File: config.mk
export PLATFORM = asap7
export DESIGN_NAME = demux_stream_1xn_flat
export DESIGN_NICKNAME = d
export VERILOG_FILES = /design/src/rtl/demux_stream_1xn_if.sv /design/src/rtl/demux_stream_1xn.sv /design/src/flat_wrapper.sv
export SDC_FILE = /design/constraint.sdc
export NUM_CORES = 1
export LEC_CHECK = 0
export ABC_AREA = 1
export CAP_MARGIN = 20
export CORE_ASPECT_RATIO = 2
export CORE_MARGIN = 0.5
export CORE_UTILIZATION = 45
export CORNER = WC
export DETAILED_ROUTE_END_ITERATION = 6
export DONT_BUFFER_PORTS = 1
export HOLD_SLACK_MARGIN = 5.0
export PLACE_DENSITY_LB_ADDON = 0.15
export SLEW_MARGIN = 10
export SYNTH_ARGS = -nofsm -noshare
export SYNTH_HDL_FRONTEND = slang
export SYNTH_SLANG_ARGS = --single-unit
File: constraint.sdc
# times in ps, capacitances in fF
create_clock -name clk -period 390 [get_ports clk]
set_input_delay 39 -clock clk [delete_from_list [all_inputs] [get_ports clk]]
set_output_delay 39 -clock clk [all_outputs]
set_load 10 [all_outputs]
File: src/rtl/demux_stream_1xn_if.sv
`default_nettype none
//==============================================================================
// Module      : demux_stream_1xn_if
// Description : Stream bundle for the 1-to-N packet demux: one ingress port
//               plus NUM_OUT packed egress lanes.
// Revision    : 1.0 - initial release
//==============================================================================
interface demux_stream_1xn_if #(
   parameter int DATA_W  = 8,
   parameter int NUM_OUT = 4,
   parameter int SEL_W   = 2
);
   logic                      s_valid;
   logic                      s_ready;
   logic [DATA_W-1:0]         s_data;
   logic                      s_last;
   logic [SEL_W-1:0]          s_sel;
   logic                      s_bcast;
   logic [NUM_OUT-1:0]        m_valid;
   logic [NUM_OUT-1:0]        m_ready;
   logic [NUM_OUT*DATA_W-1:0] m_data;
   logic [NUM_OUT-1:0]        m_last;

   // slave: the demux itself; master: the ingress producer / lane consumers
   modport slave (
      input  s_valid, s_data, s_last, s_sel, s_bcast, m_ready,
      output s_ready, m_valid, m_data, m_last
   );
   modport master (
      output s_valid, s_data, s_last, s_sel, s_bcast, m_ready,
      input  s_ready, m_valid, m_data, m_last
   );
endinterface
`default_nettype wire

File: src/rtl/demux_stream_1xn.sv
`default_nettype none
//==============================================================================
// Module      : demux_stream_1xn
// Description : Registered 1-to-N packet demultiplexer with valid/ready on
//               every port. Optional broadcast mode under macro DEMUX_BCAST_EN.
// Revision    : 1.0 - initial release
//==============================================================================
module demux_stream_1xn #(
   parameter int DATA_W  = 8,
   parameter int NUM_OUT = 4,
   parameter int SEL_W   = 2
) (
   input  wire logic         clk,
   input  wire logic         rst,
   demux_stream_1xn_if.slave strm,
   output logic              busy,
   output logic              err_sel
);

   typedef enum logic [1:0] {
      S_IDLE  = 2'd0,
      S_ROUTE = 2'd1,
      S_DROP  = 2'd2,
      S_BCAST = 2'd3
   } state_t;

   localparam int unsigned c_num_out = NUM_OUT;

   state_t                    r_state;
   logic [SEL_W-1:0]          r_ch;
   logic                      r_obuf_valid;
   logic [DATA_W-1:0]         r_obuf_data;
   logic                      r_obuf_last;
   logic                      r_err_sel;

   logic [NUM_OUT-1:0]        w_lane_hit;
   logic [NUM_OUT-1:0]        w_m_valid;
   logic [NUM_OUT-1:0]        w_m_last;
   logic [NUM_OUT*DATA_W-1:0] w_m_data;
   logic                      w_ch_ready;
   logic                      w_drain;
   logic                      w_s_ready;
   logic                      w_accept;
   logic                      w_first;
   logic                      w_sel_bad;
   logic                      w_start_bcast;
   logic                      w_load;

   genvar gi;
   generate
      for (gi = 0; gi < NUM_OUT; gi++) begin : g_lane
         assign w_lane_hit[gi]                    = (r_ch == SEL_W'(gi));
         assign w_m_data[gi*DATA_W +: DATA_W]     = w_m_valid[gi] ? r_obuf_data : '0;
         assign w_m_last[gi]                      = w_m_valid[gi] & r_obuf_last;
      end
   endgenerate

   // Decode-and-reduce instead of m_ready[r_ch] so a latched bad select never indexes out of range
   assign w_ch_ready = |(w_lane_hit & strm.m_ready);
   assign w_sel_bad  = (32'(strm.s_sel) >= c_num_out);
   assign w_first    = w_accept && (r_state == S_IDLE);

`ifdef DEMUX_BCAST_EN
   logic               r_obuf_bcast;
   logic [NUM_OUT-1:0] r_done;
   logic               w_bcast_retire;

   assign w_start_bcast  = w_first && strm.s_bcast;
   assign w_bcast_retire = &(r_done | strm.m_ready);
   assign w_drain        = r_obuf_valid && (r_obuf_bcast ? w_bcast_retire : w_ch_ready);
   assign w_m_valid      = {NUM_OUT{r_obuf_valid}} &
                           (r_obuf_bcast ? ~r_done : w_lane_hit);

   // Done mask restarts whenever the buffer retires or reloads
   always_ff @(posedge clk or posedge rst) begin
      if (rst) begin
         r_obuf_bcast <= 1'b0;
         r_done       <= '0;
      end else begin
         if (w_load) begin
            r_obuf_bcast <= (r_state == S_BCAST) || w_start_bcast;
         end
         if (w_load || w_drain) begin
            r_done <= '0;
         end else if (r_obuf_valid && r_obuf_bcast) begin
            r_done <= r_done | strm.m_ready;
         end
      end
   end
`else
   logic w_unused_bcast;

   assign w_unused_bcast = strm.s_bcast;
   assign w_start_bcast  = 1'b0;
   assign w_drain        = r_obuf_valid && w_ch_ready;
   assign w_m_valid      = {NUM_OUT{r_obuf_valid}} & w_lane_hit;
`endif

   assign w_s_ready = (r_state == S_DROP) || !r_obuf_valid || w_drain;
   assign w_accept  = strm.s_valid && w_s_ready;

   // A bad-select first beat is discarded; DROP beats never touch the buffer
   assign w_load = w_accept &&
                   ((r_state == S_ROUTE) || (r_state == S_BCAST) ||
                    ((r_state == S_IDLE) && (w_start_bcast || !w_sel_bad)));

   always_ff @(posedge clk or posedge rst) begin
      if (rst) begin
         r_state      <= S_IDLE;
         r_ch         <= '0;
         r_obuf_valid <= 1'b0;
         r_obuf_data  <= '0;
         r_obuf_last  <= 1'b0;
         r_err_sel    <= 1'b0;
      end else begin
         r_err_sel <= 1'b0;

         if (w_load) begin
            r_obuf_valid <= 1'b1;
            r_obuf_data  <= strm.s_data;
            r_obuf_last  <= strm.s_last;
         end else if (w_drain) begin
            r_obuf_valid <= 1'b0;
         end

         case (r_state)
            S_IDLE: begin
               if (w_accept) begin
                  r_ch <= strm.s_sel;
                  if (w_start_bcast) begin
                     r_state <= strm.s_last ? S_IDLE : S_BCAST;
                  end else if (w_sel_bad) begin
                     r_err_sel <= 1'b1;
                     r_state   <= strm.s_last ? S_IDLE : S_DROP;
                  end else begin
                     r_state <= strm.s_last ? S_IDLE : S_ROUTE;
                  end
               end
            end
            S_ROUTE, S_DROP, S_BCAST: begin
               if (w_accept && strm.s_last) begin
                  r_state <= S_IDLE;
               end
            end
            default: r_state <= S_IDLE;
         endcase
      end
   end

   assign strm.s_ready = w_s_ready;
   assign strm.m_valid = w_m_valid;
   assign strm.m_data  = w_m_data;
   assign strm.m_last  = w_m_last;
   assign busy         = (r_state != S_IDLE);
   assign err_sel      = r_err_sel;

endmodule
`default_nettype wire

File: src/flat_wrapper.sv
// flat-port wrapper written by rule: the top's interface ports become plain ports
module demux_stream_1xn_flat 
#(
   parameter int DATA_W  = 8,
   parameter int NUM_OUT = 4,
   parameter int SEL_W   = 2
)
  (clk, rst, busy, err_sel, strm_s_valid, strm_s_data, strm_s_last, strm_s_sel, strm_s_bcast, strm_m_ready, strm_s_ready, strm_m_valid, strm_m_data, strm_m_last);
  demux_stream_1xn_if #(.DATA_W(DATA_W), .NUM_OUT(NUM_OUT), .SEL_W(SEL_W)) strm_i ();
  input  wire logic clk;
  input  wire logic rst;
  output logic busy;
  output logic err_sel;
  input wire logic [$bits(strm_i.s_valid)-1:0] strm_s_valid;
  input wire logic [$bits(strm_i.s_data)-1:0] strm_s_data;
  input wire logic [$bits(strm_i.s_last)-1:0] strm_s_last;
  input wire logic [$bits(strm_i.s_sel)-1:0] strm_s_sel;
  input wire logic [$bits(strm_i.s_bcast)-1:0] strm_s_bcast;
  input wire logic [$bits(strm_i.m_ready)-1:0] strm_m_ready;
  output wire logic [$bits(strm_i.s_ready)-1:0] strm_s_ready;
  output wire logic [$bits(strm_i.m_valid)-1:0] strm_m_valid;
  output wire logic [$bits(strm_i.m_data)-1:0] strm_m_data;
  output wire logic [$bits(strm_i.m_last)-1:0] strm_m_last;
  assign strm_i.s_valid = strm_s_valid;
  assign strm_i.s_data = strm_s_data;
  assign strm_i.s_last = strm_s_last;
  assign strm_i.s_sel = strm_s_sel;
  assign strm_i.s_bcast = strm_s_bcast;
  assign strm_i.m_ready = strm_m_ready;
  assign strm_s_ready = strm_i.s_ready;
  assign strm_m_valid = strm_i.m_valid;
  assign strm_m_data = strm_i.m_data;
  assign strm_m_last = strm_i.m_last;
  demux_stream_1xn #(.DATA_W(DATA_W), .NUM_OUT(NUM_OUT), .SEL_W(SEL_W)) u_core (.clk(clk), .rst(rst), .strm(strm_i), .busy(busy), .err_sel(err_sel));
endmodule
# After elaboration in Yosys (flattened, before gate mapping)
# Index checks and enable logic that the tools add are counted.
[word_totals]
elab_cells = 46
output_inout_bits = 43
ff_bits = 14
[classes]
muxes = 10
reduce_logical = 17
eq_ne = 8
bitwise_logic = 6
[ops]
columns = ["op", "count"]
rows = [
  ["8-bit two-way mux", 4],
  ["4-bit bitwise AND", 2],
  ["2-bit == test, second input constant", 4],
  ["1-bit bitwise AND", 4],
  ["2-bit by 1-bit == test with 1-bit output, second input constant", 2],
  ["1-bit logical AND", 4],
  ["2-bit logical NOT", 2],
  ["1-bit logical OR", 4],
  ["2-bit two-way mux", 2],
  ["2-bit by 1-bit inequality test with 1-bit output, second input constant", 2],
  ["2-bit case mux with 2 select lines", 1],
  ["2-bit AND reduction", 2],
  ["2-bit nonzero test", 2],
  ["4-bit OR reduction", 1],
  ["1-bit two-way mux", 3],
  ["3-bit OR reduction", 1],
  ["1-bit logical NOT", 1],
]

# Logic depth before layout (Yosys ltp)
# Gate-level depths: netlist of run 1.
[depth]
depth_word = 9
depth_mapped = 8
mapped_depth_nobuf = 7

# Worst setup path before layout of run 1
# OpenSTA, ideal clock, no wires.
[synth_timing]
path_kind = "register -> output"
start = "register u_core.r_ch[0]"
end = "output strm_m_data[10]"
required_ps = 351.0
t_arrival_ps = 375.2
stages_incl_launch_ff = 6
path_buffers = 1
slack_ps = -24.2
path_cell_list = "DFFASRHQNx1 -> BUFx12f -> INVx4 -> NAND2x1 -> NOR2x1 -> AND2x2"
[synth_between]
elab_chain_cells = 3
[synth_rtl]
columns = ["item", "line", "text"]
rows = [
  ["from (decl)", "demux_stream_1xn.sv:30", "logic [SEL_W-1:0] r_ch;"],
  ["from (signal assigned)", "demux_stream_1xn.sv:129", "r_ch <= strm.s_sel;"],
  ["2-bit by 1-bit == test with 1-bit output", "demux_stream_1xn.sv:52", "assign w_lane_hit[gi] = (r_ch == SEL_W'(gi));"],
  ["4-bit bitwise AND", "demux_stream_1xn.sv:96", "assign w_m_valid = {NUM_OUT{r_obuf_valid}} & w_lane_hit;"],
  ["net strm_m_valid[1]", "flat_wrapper.sv:21", "output wire logic [$bits(strm_i.m_valid)-1:0] strm_m_valid;"],
  ["8-bit two-way mux", "demux_stream_1xn.sv:53", "assign w_m_data[gi*DATA_W +: DATA_W] = w_m_valid[gi] ? r_obuf_data : '0;"],
  ["to (decl)", "flat_wrapper.sv:22", "output wire logic [$bits(strm_i.m_data)-1:0] strm_m_data;"],
]
# The timed path passes the listed nets, and every way through them passes these cells.

# Worst setup path in the final report of run 1
[layout_timing]
start = "register u_core.r_obuf_valid"
end = "output strm_m_data[7]"
[layout_between]
elab_chain_cells = 2
[layout_rtl]
columns = ["item", "line", "text"]
rows = [
  ["from (decl)", "demux_stream_1xn.sv:31", "logic r_obuf_valid;"],
  ["from (signal assigned)", "demux_stream_1xn.sv:111", "r_obuf_valid <= 1'b0;"],
  ["from (signal assigned)", "demux_stream_1xn.sv:119", "r_obuf_valid <= 1'b1;"],
  ["from (signal assigned)", "demux_stream_1xn.sv:123", "r_obuf_valid <= 1'b0;"],
  ["4-bit bitwise AND", "demux_stream_1xn.sv:96", ""],
  ["8-bit two-way mux", "demux_stream_1xn.sv:53", ""],
]
# No other way between the ends.

==> summary.md, run 1 <==
| Metric | Value |
|---|---|
| Status | `finished, final reports clean` |
| Reg2reg start | `u_core.r_ch[1]` |
| Post-synthesis cell area | `15.56 um2` |
| Combinational Power Share | `0.775` |
| Ys async rst share | `1.000` |
| WP data required | `351 ps` |
| TritonRoute pass-1 iters | `2` |
| Startpoint types | `flop` |
| Vias/cell | `4.894` |
| Synthesized instance count | `roughly 120` |
| Crit-path slowest cell | `DFFASRHQNx1` |
| Register area share after synthesis | `0.3168` |
| Die width | `5.157 um` |
| Largest family of logic cells by synthesized area | `simple AND/OR/NAND/NOR gates` |
| Top FF cell, synth | `DFFASRHQNx1` |
| Clock share of power | `0.049` |
| Vias in the first global route | `roughly 1100` |
| Number of remaining DRC errors | `0` |
| HP Start | `strm_s_data[2]` |
| Longest Clk Path Bufs | `2` |
| Max Transition Viols Final | `0` |
| Max Clk Rate | `between 2000 and 3000 MHz` |
| Detail Route Antenna Nets | `0` |
| Worst vdd ir | `roughly 5100 uV` |
| Hold Path Class | `input pin to flop` |
| Number of port buffers | `0` |
| Tot GR Track Use | `0.07368` |
| CP max FO | `10` |
| Worst Hold Depth | `3` |
| Final min period | `383.9 ps` |
| Endpoints failing hold | `0` |
| DR vias | `~1100` |
| Nature of the critical path endpoint | `output pin` |
| Leakage | `285.7 nW` |
| Power per Cell Area | `between 15000 and 20000 nW/um2` |
| Ports | `62` |
| DIE AREA | `between 40 and 50 um2` |
| Cell Chain, Critical Path | `BUFx2, NOR2x2, AND2x2` |
| Worst Max-Slew Pin Slew | `approximately 160 ps` |
| Adder-Cell Fraction of Synth Area | `0` |
| Reg2reg end | `u_core.r_obuf_data[7]` |
| Compound-cell area share of the yosys netlist | `0.1218` |
| Antenna cells | `0` |
| Seq cells post-synth | `13` |
| Initial cell density of the core | `0.4680` |
| Area grow syn2layout | `42.64%` |
| Dpl cell area | `about 18 um2` |
| First-pass GRT wire length | `around 470 um` |
| Post-Route Setup TNS | `0 ps` |
| Share of cells above drive strength 1 | `0.5301` |
| Critical Path Max Stage Delay | `slightly below 100 ps` |
| Final Setup Violations | `0` |
| Starting DRT DRC Count | `15` |
| P_sw | `0.2206 mW` |
| Nets | `between 150 and 200` |
| XOR/XNOR share of the synthesized area | `0` |
| Reg2Reg Depth | `8` |
| Arrival @ worst endpoint | `between 300 and 400 ps` |
| Rel. slew slack | `0.4894` |
| Grt ovf | `0` |
| Mean area per synthesized cell | `about 0.13 um2` |
| Sequential Power Share | `0.177` |
| Worst-Skew Late Latency | `about 60 ps` |
| Fraction of the cycle the final worst path needs | `0.9844` |
| Sw Ratio | `0.6120` |
| Core Footprint | `around 33 um2` |
| Die Y | `9.314 um` |
| Setup Skew | `~5 ps` |
| CTS H-Tree Depth | `1` |
| Pin count of the biggest net entering global routing | `17` |
| Rows | `30` |
| Root Driver | `BUFx2` |
| DR WL/cell | `between 1 and 1.5 um` |
| Ys Warns | `1` |
| GP Congestion | `slightly below 0.5` |
| DP HPWL | `approximately 230 um` |
| Netlist cell types | `21` |
| Routed WL | `about 300 um` |
| CTS tree | `done` |
| Total CTS buffers | `3` |
| Min-Delay Endpoint | `u_core.r_obuf_data[2]` |
| Post-synthesis simple-gate area fraction | `0.4311` |
| Final instance area | `approximately 22 um2` |
| CTS clk-pin slew, worst paths | `around 36 ps` |
| WS Path Type | `flop to output pin` |
| Internal power | `0.1396 mW` |
| Worst setup margin | `approximately 6 ps` |
| Setup slack, reg-to-reg | `between 15 and 20 ps` |
| RSZ-0062 raised after global routing | `yes` |
| Max Cap Viol | `0` |
| Sink Count | `13` |
| Setup WS pre-CTS | `~24 ps` |
[placed cells by master (no fill, tap or decap)]
master       synthesis  final
BUFx2                2     26
NOR3x2               1      1
NAND2x2              5      7
AOI21x1              2      2
OAI21x1             13     13
NOR2x2               0      5
TIELOx1              1      1
NOR2x1               5      2
AND2x4               1     30
BUFx6f               2      4
NAND2x1             13     11
DFFASRHQNx1         13     13
NAND3x1              2      2
BUFx4f               0      3
AND3x4               0      1
AND2x2              37      8
OAI22x1              1      1
INVx5                1      2
TIEHIx1              1     13
BUFx3                0      1
NOR3x1               2      2
INVx1               18     18
[flip-flops by register name, summed over array words and instances, names as in the netlist]
name                 cells
u_core.r_ch              2
u_core.r_state           1
u_core.r_obuf_valid      1
u_core.r_obuf_last       1
u_core.r_obuf_data       8
[Yosys cell counts, types with 2 or more instances]
cell / count / share of area
BUFx12f: 2 / 0.034
NAND2x1: 13 / 0.073
NAND2x2: 5 / 0.047
BUFx6f: 2 / 0.019
AND2x2: 37 / 0.21
BUFx2: 2 / 0.0094
NOR2x1: 5 / 0.028
INVx1: 18 / 0.051
NAND3x1: 2 / 0.021
NOR3x1: 2 / 0.021
AOI21x1: 2 / 0.015
OAI21x1: 13 / 0.097
DFFASRHQNx1: 13 / 0.32
[area by class of cell]
cell class,instances,area (um2)
clock buffers,4,0.2916
tie cells,14,0.6124
fillers,187,11.05
flip-flops and latches,13,4.928
well taps,60,1.750
repair buffers,30,2.624
inverters,20,0.9914
multi-input cells,85,10.99
[how the worst max path moves through the flow]
stage | start | to | slack, ps | depth (start not counted)
after floorplan | u_core.r_obuf_valid | strm_m_data[16] | -12 | 4
after global placement | u_core.r_ch[0] | u_core.r_obuf_data[4] | 28 | 8
after detailed placement | u_core.r_ch[0] | u_core.r_obuf_data[7] | 24 | 8
after CTS | u_core.r_ch[0] | strm_m_data[9] | -14 | 5
after global routing | u_core.r_obuf_valid | strm_m_data[7] | -5 | 3
final | u_core.r_obuf_valid | strm_m_data[7] | 6 | 3
[routing by layer]
metal	routed length [um]	GRT usage	vias up
M1	-	-	437
M2	92	0.1366	576
M3	164	0.1539	67
M4	22	0.02539	26
M5	19	0.04382	0
M6	0	0	0
M7	0	0	-
[cell families after synthesis]
group,Yosys count
buffers and inverters,26
other,2
DFF,13
and+or+nand+nor,67
AOI/OAI and AO/OA,16
[metrics by stage]
stage / instances / utilization / hold slack, ps / total power, mW
after floorplan: 136 / - / 43.83 / 0.2899
after global placement: 201 / 0.5421 / 44.67 / 0.3003
after detailed placement: 201 / 0.5421 / 45.83 / 0.3028
after CTS: 218 / 0.5969 / 6.283 / 0.3301
after global routing: 226 / 0.6675 / 5.170 / 0.3714
final: 226 / 0.6675 / 6.291 / 0.3604
[power by group through the flow]
stage               Combinational [mW]  Clock (mW)  Sequential (mW)
floorplan                        0.224           0           0.0659
global placement                 0.236           0           0.0645
detailed placement               0.238           0           0.0648
CTS                              0.249      0.0175           0.0639
global route                     0.288      0.0188           0.0649
finish                           0.279      0.0175           0.0638
[critical path: cells and delay by family (launching register included)]
family / cells / cell delay, ps
AND/OR/NAND/NOR: 2 / 121
flip-flops: 1 / 97
buffers and inverters: 1 / 65
[timing repair]
item,in CTS,in global routing
gates cloned,0,2
hold endpoints to repair,26,3
pin swaps,0,6
setup buffers,0,3
endpoints found under the setup margin,30,41
resized for setup,12,34
hold buffers,13,3
No activity file was read; power rests on OpenSTA's default activity.
==> run 2, diff against run 1 <==
- PLACE_DENSITY: unset -> 0.67
- PLACE_DENSITY_LB_ADDON: 0.15 -> unset
==> summary.md, run 2 (synthesis results as in run 1) <==
| Metric | Value |
|---|---|
| Status | `finished, final reports clean` |
| Tot GR Track Use | `0.07303 (-0.0006449)` |
| Starting DRT DRC Count | `20 (+5)` |
| Largest reg by FF count | `u_core.r_obuf_data` |
| Vias in the first global route | `1136 (+0.44%)` |
| DP HPWL | `228.7 um (-1.3%)` |
| Max Clk Rate | `2572 MHz (-1.2%)` |
| Max Transition Viols Final | `0 (unchanged)` |
| Most Crowded Layer GR | `M3` |
| Sequential Power Share | `0.173 (-0.004)` |
| Rel. slew slack | `0.4954 (+0.005999)` |
| Commonest non-fill, non-tap cell in the layout | `AND2x4` |
| Die Y | `9.314 um (unchanged)` |
| Worst-Skew Late Latency | `62 ps (+2 ps)` |
| Number of port buffers | `0 (unchanged)` |
| M4 Usage GRT | `0.02364 (-0.001751)` |
| Max reg flops | `8 (unchanged)` |
| WS Path Type | `flop to output pin` |
| Leakage | `294.6 nW (+3.1%)` |
| Hold WS | `9.564 ps (+3.273 ps)` |
| GP Congestion | `0.5202 (+4.6%)` |
| CTS H-Tree Depth | `1 (unchanged)` |
| Worst vdd ir | `4242 uV (-17%)` |
| Routed WL | `292 um (-2.7%)` |
| WP data required | `351 ps (about the same)` |
| Nature of the critical path endpoint | `output pin` |
| CP max FO | `10 (unchanged)` |
| Longest Clk Path Bufs | `2 (unchanged)` |
| Nets | `191 (+2.7%)` |
| TritonRoute pass-1 iters | `2 (unchanged)` |
| CTS clk-pin slew, worst paths | `38 ps (about the same)` |
| Grt ovf | `0 (unchanged)` |
| Power per Cell Area | `16260 nW/um2 (+0.10%)` |
| Final min period | `388.7 ps (+4.815 ps)` |
| Rows | `30 (unchanged)` |
| Worst setup margin | `1.254 ps (-4.815 ps)` |
| Final Util | `0.6829 (+0.01535)` |
| Sink Count | `13 (unchanged)` |
| Worst setup path start | `u_core.r_obuf_valid` |
| Final Setup Violations | `0 (unchanged)` |
| M3 Track Usage GR | `0.1598 (+0.005821)` |
| Reg2reg start | `u_core.r_ch[1]` |
| First-pass GRT wire length | `459 um (-2.5%)` |
| Setup WS pre-CTS | `19.29 ps (-4.221 ps)` |
| Initial cell density of the core | `0.4680 (unchanged)` |
| Share of cells above drive strength 1 | `0.5439 (+0.01374)` |
| Number of remaining DRC errors | `0 (unchanged)` |
| Total power | `0.3691 mW (+2.4%)` |
| CTS tree | `done` |
| P_sw | `0.2210 mW (+0.18%)` |
| M2 usage | `0.1263 (-0.01025)` |
| Sw Ratio | `0.5987 (-0.01328)` |
| DR WL/cell | `1.264 um (-4.8%)` |
| DR vias | `1109 (+0.27%)` |
| Clock share of power | `0.066 (+0.017)` |
| Root Driver | `BUFx2` |
| Startpoint types | `flop` |
| Arrival @ worst endpoint | `350 ps (+5 ps)` |
| Core Footprint | `33.24 um2 (unchanged)` |
| Combinational Power Share | `0.761 (-0.014)` |
| Setup Skew | `5.412 ps (+0.4318 ps)` |
| Largest registers | `u_core.r_obuf_data (8), u_core.r_ch (2)` |
| RSZ-0062 raised after global routing | `yes` |
| Total CTS buffers | `3 (unchanged)` |
| DIE AREA | `48.03 um2 (unchanged)` |
| Area grow syn2layout | `45.92%` |
| Pin count of the biggest net entering global routing | `14 (-3)` |
| Ports | `62 (unchanged)` |
| Most frequent cells in the layout | `AND2x4, BUFx2, INVx1` |
| Vias/cell | `4.801 (-1.9%)` |
| Detail Route Antenna Nets | `0 (unchanged)` |
| Max Cap Viol | `0 (unchanged)` |
| Endpoints failing hold | `0 (unchanged)` |
| Hold Path Class | `input pin to flop` |
| Worst Max-Slew Pin Slew | `161.5 ps (-1.920 ps)` |
| Antenna cells | `0 (unchanged)` |
| HP Start | `strm_s_last` |
| Placed insts | `202 (+0.50%)` |
| Internal power | `0.1478 mW (+5.9%)` |
| Fraction of the cycle the final worst path needs | `0.9968 (+0.01235)` |
| Fin cells | `231 (+2.2%)` |
| Die width | `5.157 um (unchanged)` |
[run 2: changes by cell type in the layout (fill, tap and decap cells not counted)]
| cell | delta |
|---|---|
| BUFx3 | +1 |
| BUFx10 | +1 |
| BUFx2 | +3 |
[run 2: path summary, 6_finish.rpt]
path | to | slack, ps | cells after the start
worst min register to register | u_core.r_obuf_data[1] | 81 | 1
min in group asynchronous | u_core.r_obuf_data[6] | 10 | 2
worst max-delay path | strm_m_data[0] | 1 | 3
worst min-delay path | u_core.r_obuf_last | 10 | 3
max in group asynchronous | u_core.r_obuf_data[3] | 341 | 2
worst max register to register | u_core.r_obuf_data[3] | 7 | 9
[run 2: worst max-delay path, stage by stage, from the launching register on]
cell         delay (ps)
DFFASRHQNx1          99
BUFx2                65
NOR2x2               46
AND2x2               75
[run 2: cell type report]
type                            count  area [um2]
Clock buffer                        4      0.4228
Fill cell                         186       10.54
Timing Repair Buffer               35       3.003
Tap cell                           60       1.750
Sequential cell                    13       4.928
Multi-Input combinational cell     85       10.99
Tie cell                           14      0.6124
Inverter                           20      0.9914
[run 2: repair_timing]
action	in CTS	in global routing
pin swaps	0	5
hold buffers	21	0
endpoints found under the hold margin	26	0
setup buffers	0	2
cloned	0	2
resized for setup	17	29
endpoints found under the setup margin	40	32
[run 2: power by group through the flow]
stage	clock network [mW]	registers [mW]	logic [mW]
after CTS	0.0245	0.0639	0.256
after detailed placement	0	0.0648	0.239
after floorplan	0	0.0659	0.224
after global placement	0	0.0645	0.237
final	0.0243	0.0639	0.281
after global routing	0.0254	0.0650	0.290
[run 2: routing by layer]
metal / routed length [um] / part of all wire
M4: 18 / 0.062
M3: 166 / 0.57
M2: 84 / 0.29
M7: 0 / 0
M6: 0 / 0
M5: 22 / 0.075
[run 2: stage by stage]
step                TNS, ps  instance area [um2]
global route         -71.59                22.70
global placement          0                18.09
floorplan            -106.9                16.20
CTS                  -353.8                20.83
finish                    0                22.70
detailed placement        0                18.09
==> run 3, diff against run 2 <==
- PLACE_DENSITY: 0.67 -> 0.69
- clock period: 390 -> 343 ps (I/O delays scaled with it)
==> summary.md, run 3 (synthesis results as in run 1) <==
| Metric | Value |
|---|---|
| WP data required | `309 ps (-42 ps)` |
| P_sw | `0.2716 mW (+23%)` |
| Detail Route Antenna Nets | `0 (unchanged)` |
| Failing checks | `setup timing` |
| Status | `complete, but fails checks` |
| DR vias | `1196 (+7.8%)` |
| First-pass GRT wire length | `575 um (+25%)` |
| Commonest non-fill, non-tap cell in the layout | `AND2x4` |
| Final instance area | `25.65 um2 (+13%)` |
| TritonRoute pass-1 iters | `2 (unchanged)` |
| CTS tree | `done` |
| Leakage | `363.0 nW (+23%)` |
| Tot GR Track Use | `0.09167 (+0.01864)` |
| Share of cells above drive strength 1 | `0.6383 (+0.09444)` |
| Max Clk Rate | `between 2000 and 3000 MHz` |
| WS Path Type | `flop to output pin` |
| Final min period | `between 300 and 400 ps` |
| Worst Path Buf+Inv | `3 (+2)` |
| Grt ovf | `0 (unchanged)` |
| CP max FO | `6 (-4)` |
| Number of remaining DRC errors | `0 (unchanged)` |
| Longest Clk Path Bufs | `2 (unchanged)` |
| RSZ-0062 raised after global routing | `yes` |
| Sink Count | `13 (unchanged)` |
| Pin count of the biggest net entering global routing | `14 (unchanged)` |
| Number of port buffers | `0 (unchanged)` |
| Max Cap Viol | `0 (unchanged)` |
| Cell Chain, Critical Path | `BUFx6f, INVx6, NAND2x2, NOR2x2, BUFx3, AND2x4` |
| Fin cells | `248 (+7.4%)` |
| Area grow syn2layout | `64.85%` |
| Placed insts | `209 (+3.5%)` |
| Max reg flops | `8 (unchanged)` |
| Largest reg by FF count | `u_core.r_obuf_data` |
| Total CTS buffers | `3 (unchanged)` |
| Nature of the critical path endpoint | `output pin` |
| Sw Ratio | `0.5782 (-0.02054)` |
| Rows | `30 (unchanged)` |
| Setup WS pre-CTS | `0.7324 ps (-18.56 ps)` |
| Setup Skew | `5.062 ps (-0.3497 ps)` |
| Initial cell density of the core | `0.4680 (unchanged)` |
| CTS H-Tree Depth | `1 (unchanged)` |
| Dpl cell area | `20.62 um2 (+14%)` |
| Rel. slew slack | `0.4834 (-0.01200)` |
| Die width | `5.157 um (unchanged)` |
| DP HPWL | `247.7 um (+8.3%)` |
| DIE AREA | `48.03 um2 (unchanged)` |
| Final Setup Violations | `53 (+53)` |
| Starting DRT DRC Count | `11 (-45%)` |
| Clock share of power | `0.042 (-0.024)` |
| Sequential Power Share | `0.155 (-0.018)` |
| Fraction of the cycle the final worst path needs | `1.121` |
| Worst Max-Slew Pin Slew | `165.3 ps (+3.839 ps)` |
| Combinational Power Share | `0.803 (+0.042)` |
| Arrival @ worst endpoint | `350 ps (about the same)` |
| Most frequent cells in the layout | `AND2x4, BUFx2, INVx1` |
| Die Y | `9.314 um (unchanged)` |
| CTS clk-pin slew, worst paths | `37 ps (about the same)` |
| Largest registers | `u_core.r_obuf_data (8), u_core.r_ch (2)` |
| Worst-Skew Late Latency | `60 ps (-2 ps)` |
| DR WL/cell | `1.383 um (+9.4%)` |
| Root Driver | `BUFx2` |
| Startpoint types | `flop` |
| Total power | `0.4698 mW (+27%)` |
| Vias/cell | `4.823 (+0.45%)` |
| Crit-path slowest cell | `DFFASRHQNx1` |
| Vias in the first global route | `1265 (+11%)` |
| Max Transition Viols Final | `0 (unchanged)` |
| Power per Cell Area | `18320 nW/um2 (+13%)` |
| Hold Path Class | `input pin to flop` |
| Endpoints failing hold | `0 (unchanged)` |
| Filler cell count in the final layout | `159 (-15%)` |
| Sequential cell area | `4.928 um2 (unchanged)` |
| Multi-input combinational cell area | `12.13 um2 (+10%)` |
| Core Footprint | `33.24 um2 (unchanged)` |
| Nets | `208 (+8.9%)` |
| Internal power | `0.1978 mW (+34%)` |
| Worst setup margin | `-41.36 ps (-42.62 ps)` |
| Critical Path Max Stage Delay | `97 ps (-2 ps)` |
| Antenna cells | `0 (unchanged)` |
| Worst vdd ir | `5555 uV (+31%)` |
| Worst path top cell family by delay | `buffers and inverters` |
| Ports | `62 (unchanged)` |
| GP Congestion | `0.5048 (-3.0%)` |
| Routed WL | `343 um (+17%)` |
run 3: cell types whose count changed in the layout (fill, tap and decap cells not counted), sizes merged:
cell | before | now
BUF | 39 | 56
run 3: repair_timing:
action / 4_1_cts / 5_1_grt
gates cloned: 4 / 0
endpoints found under the hold margin: 26 / 0
endpoints found under the setup margin: 48 / 54
gates resized for setup: 45 / 4
pin swaps: 17 / 4
hold buffers: 22 / 0
setup buffers: 6 / 3
run 3: worst paths after layout:
check / startpoint / end / slack, ps / cells after the start
max: u_core.r_ch[0] / strm_m_data[29] / -41 / 6
min: strm_s_valid / u_core.r_obuf_valid / 7 / 3
max reg2reg: u_core.r_ch[1] / u_core.r_obuf_data[3] / -35 / 9
min reg2reg: u_core.r_obuf_data[1] / u_core.r_obuf_data[1] / 81 / 1
max in group asynchronous: rst / u_core.r_obuf_data[4] / 295 / 2
min in group asynchronous: rst / u_core.r_ch[0] / 8 / 2
run 3: area by class of cell:
type,count,area share
tie cells,14,0.02388
repair buffers,52,0.1916
clock buffers,4,0.01137
inverters,20,0.03980
flip-flops and latches,13,0.1922
well taps,60,0.06822
multi-input cells,85,0.4730
run 3: per-stage QoR:
step                      hold slack (ps)    util  setup TNS (ps)
final                               7.031  0.7715           -1664
after floorplan                     39.13       -          -262.5
after global routing                8.337  0.7715           -2239
after detailed placement            40.66  0.6202               0
after CTS                           7.913  0.7548           -1615
after global placement              40.11  0.6202               0
run 3: power by group through the flow:
stage | registers (mW) | logic, mW | clock network (mW)
global placement | 0.0736 | 0.308 | 0
CTS | 0.0728 | 0.369 | 0.0199
detailed placement | 0.0738 | 0.312 | 0
finish | 0.0726 | 0.377 | 0.0200
floorplan | 0.0747 | 0.282 | 0
global route | 0.0739 | 0.387 | 0.0209
run 3: layer usage:
metal / wire length [um] / global-route usage / up-vias
M1: - / - / 479
M2: 100 / 0.1618 / 623
M3: 201 / 0.2167 / 69
M4: 26 / 0.02802 / 25
M5: 15 / 0.03243 / 0
M6: 0 / 0 / 0
M7: 0 / 0 / -
run 3: worst min-delay path, stage by stage:
cell and delay (ps):
BUFx2 26, INVx1 19, NAND2x1 15
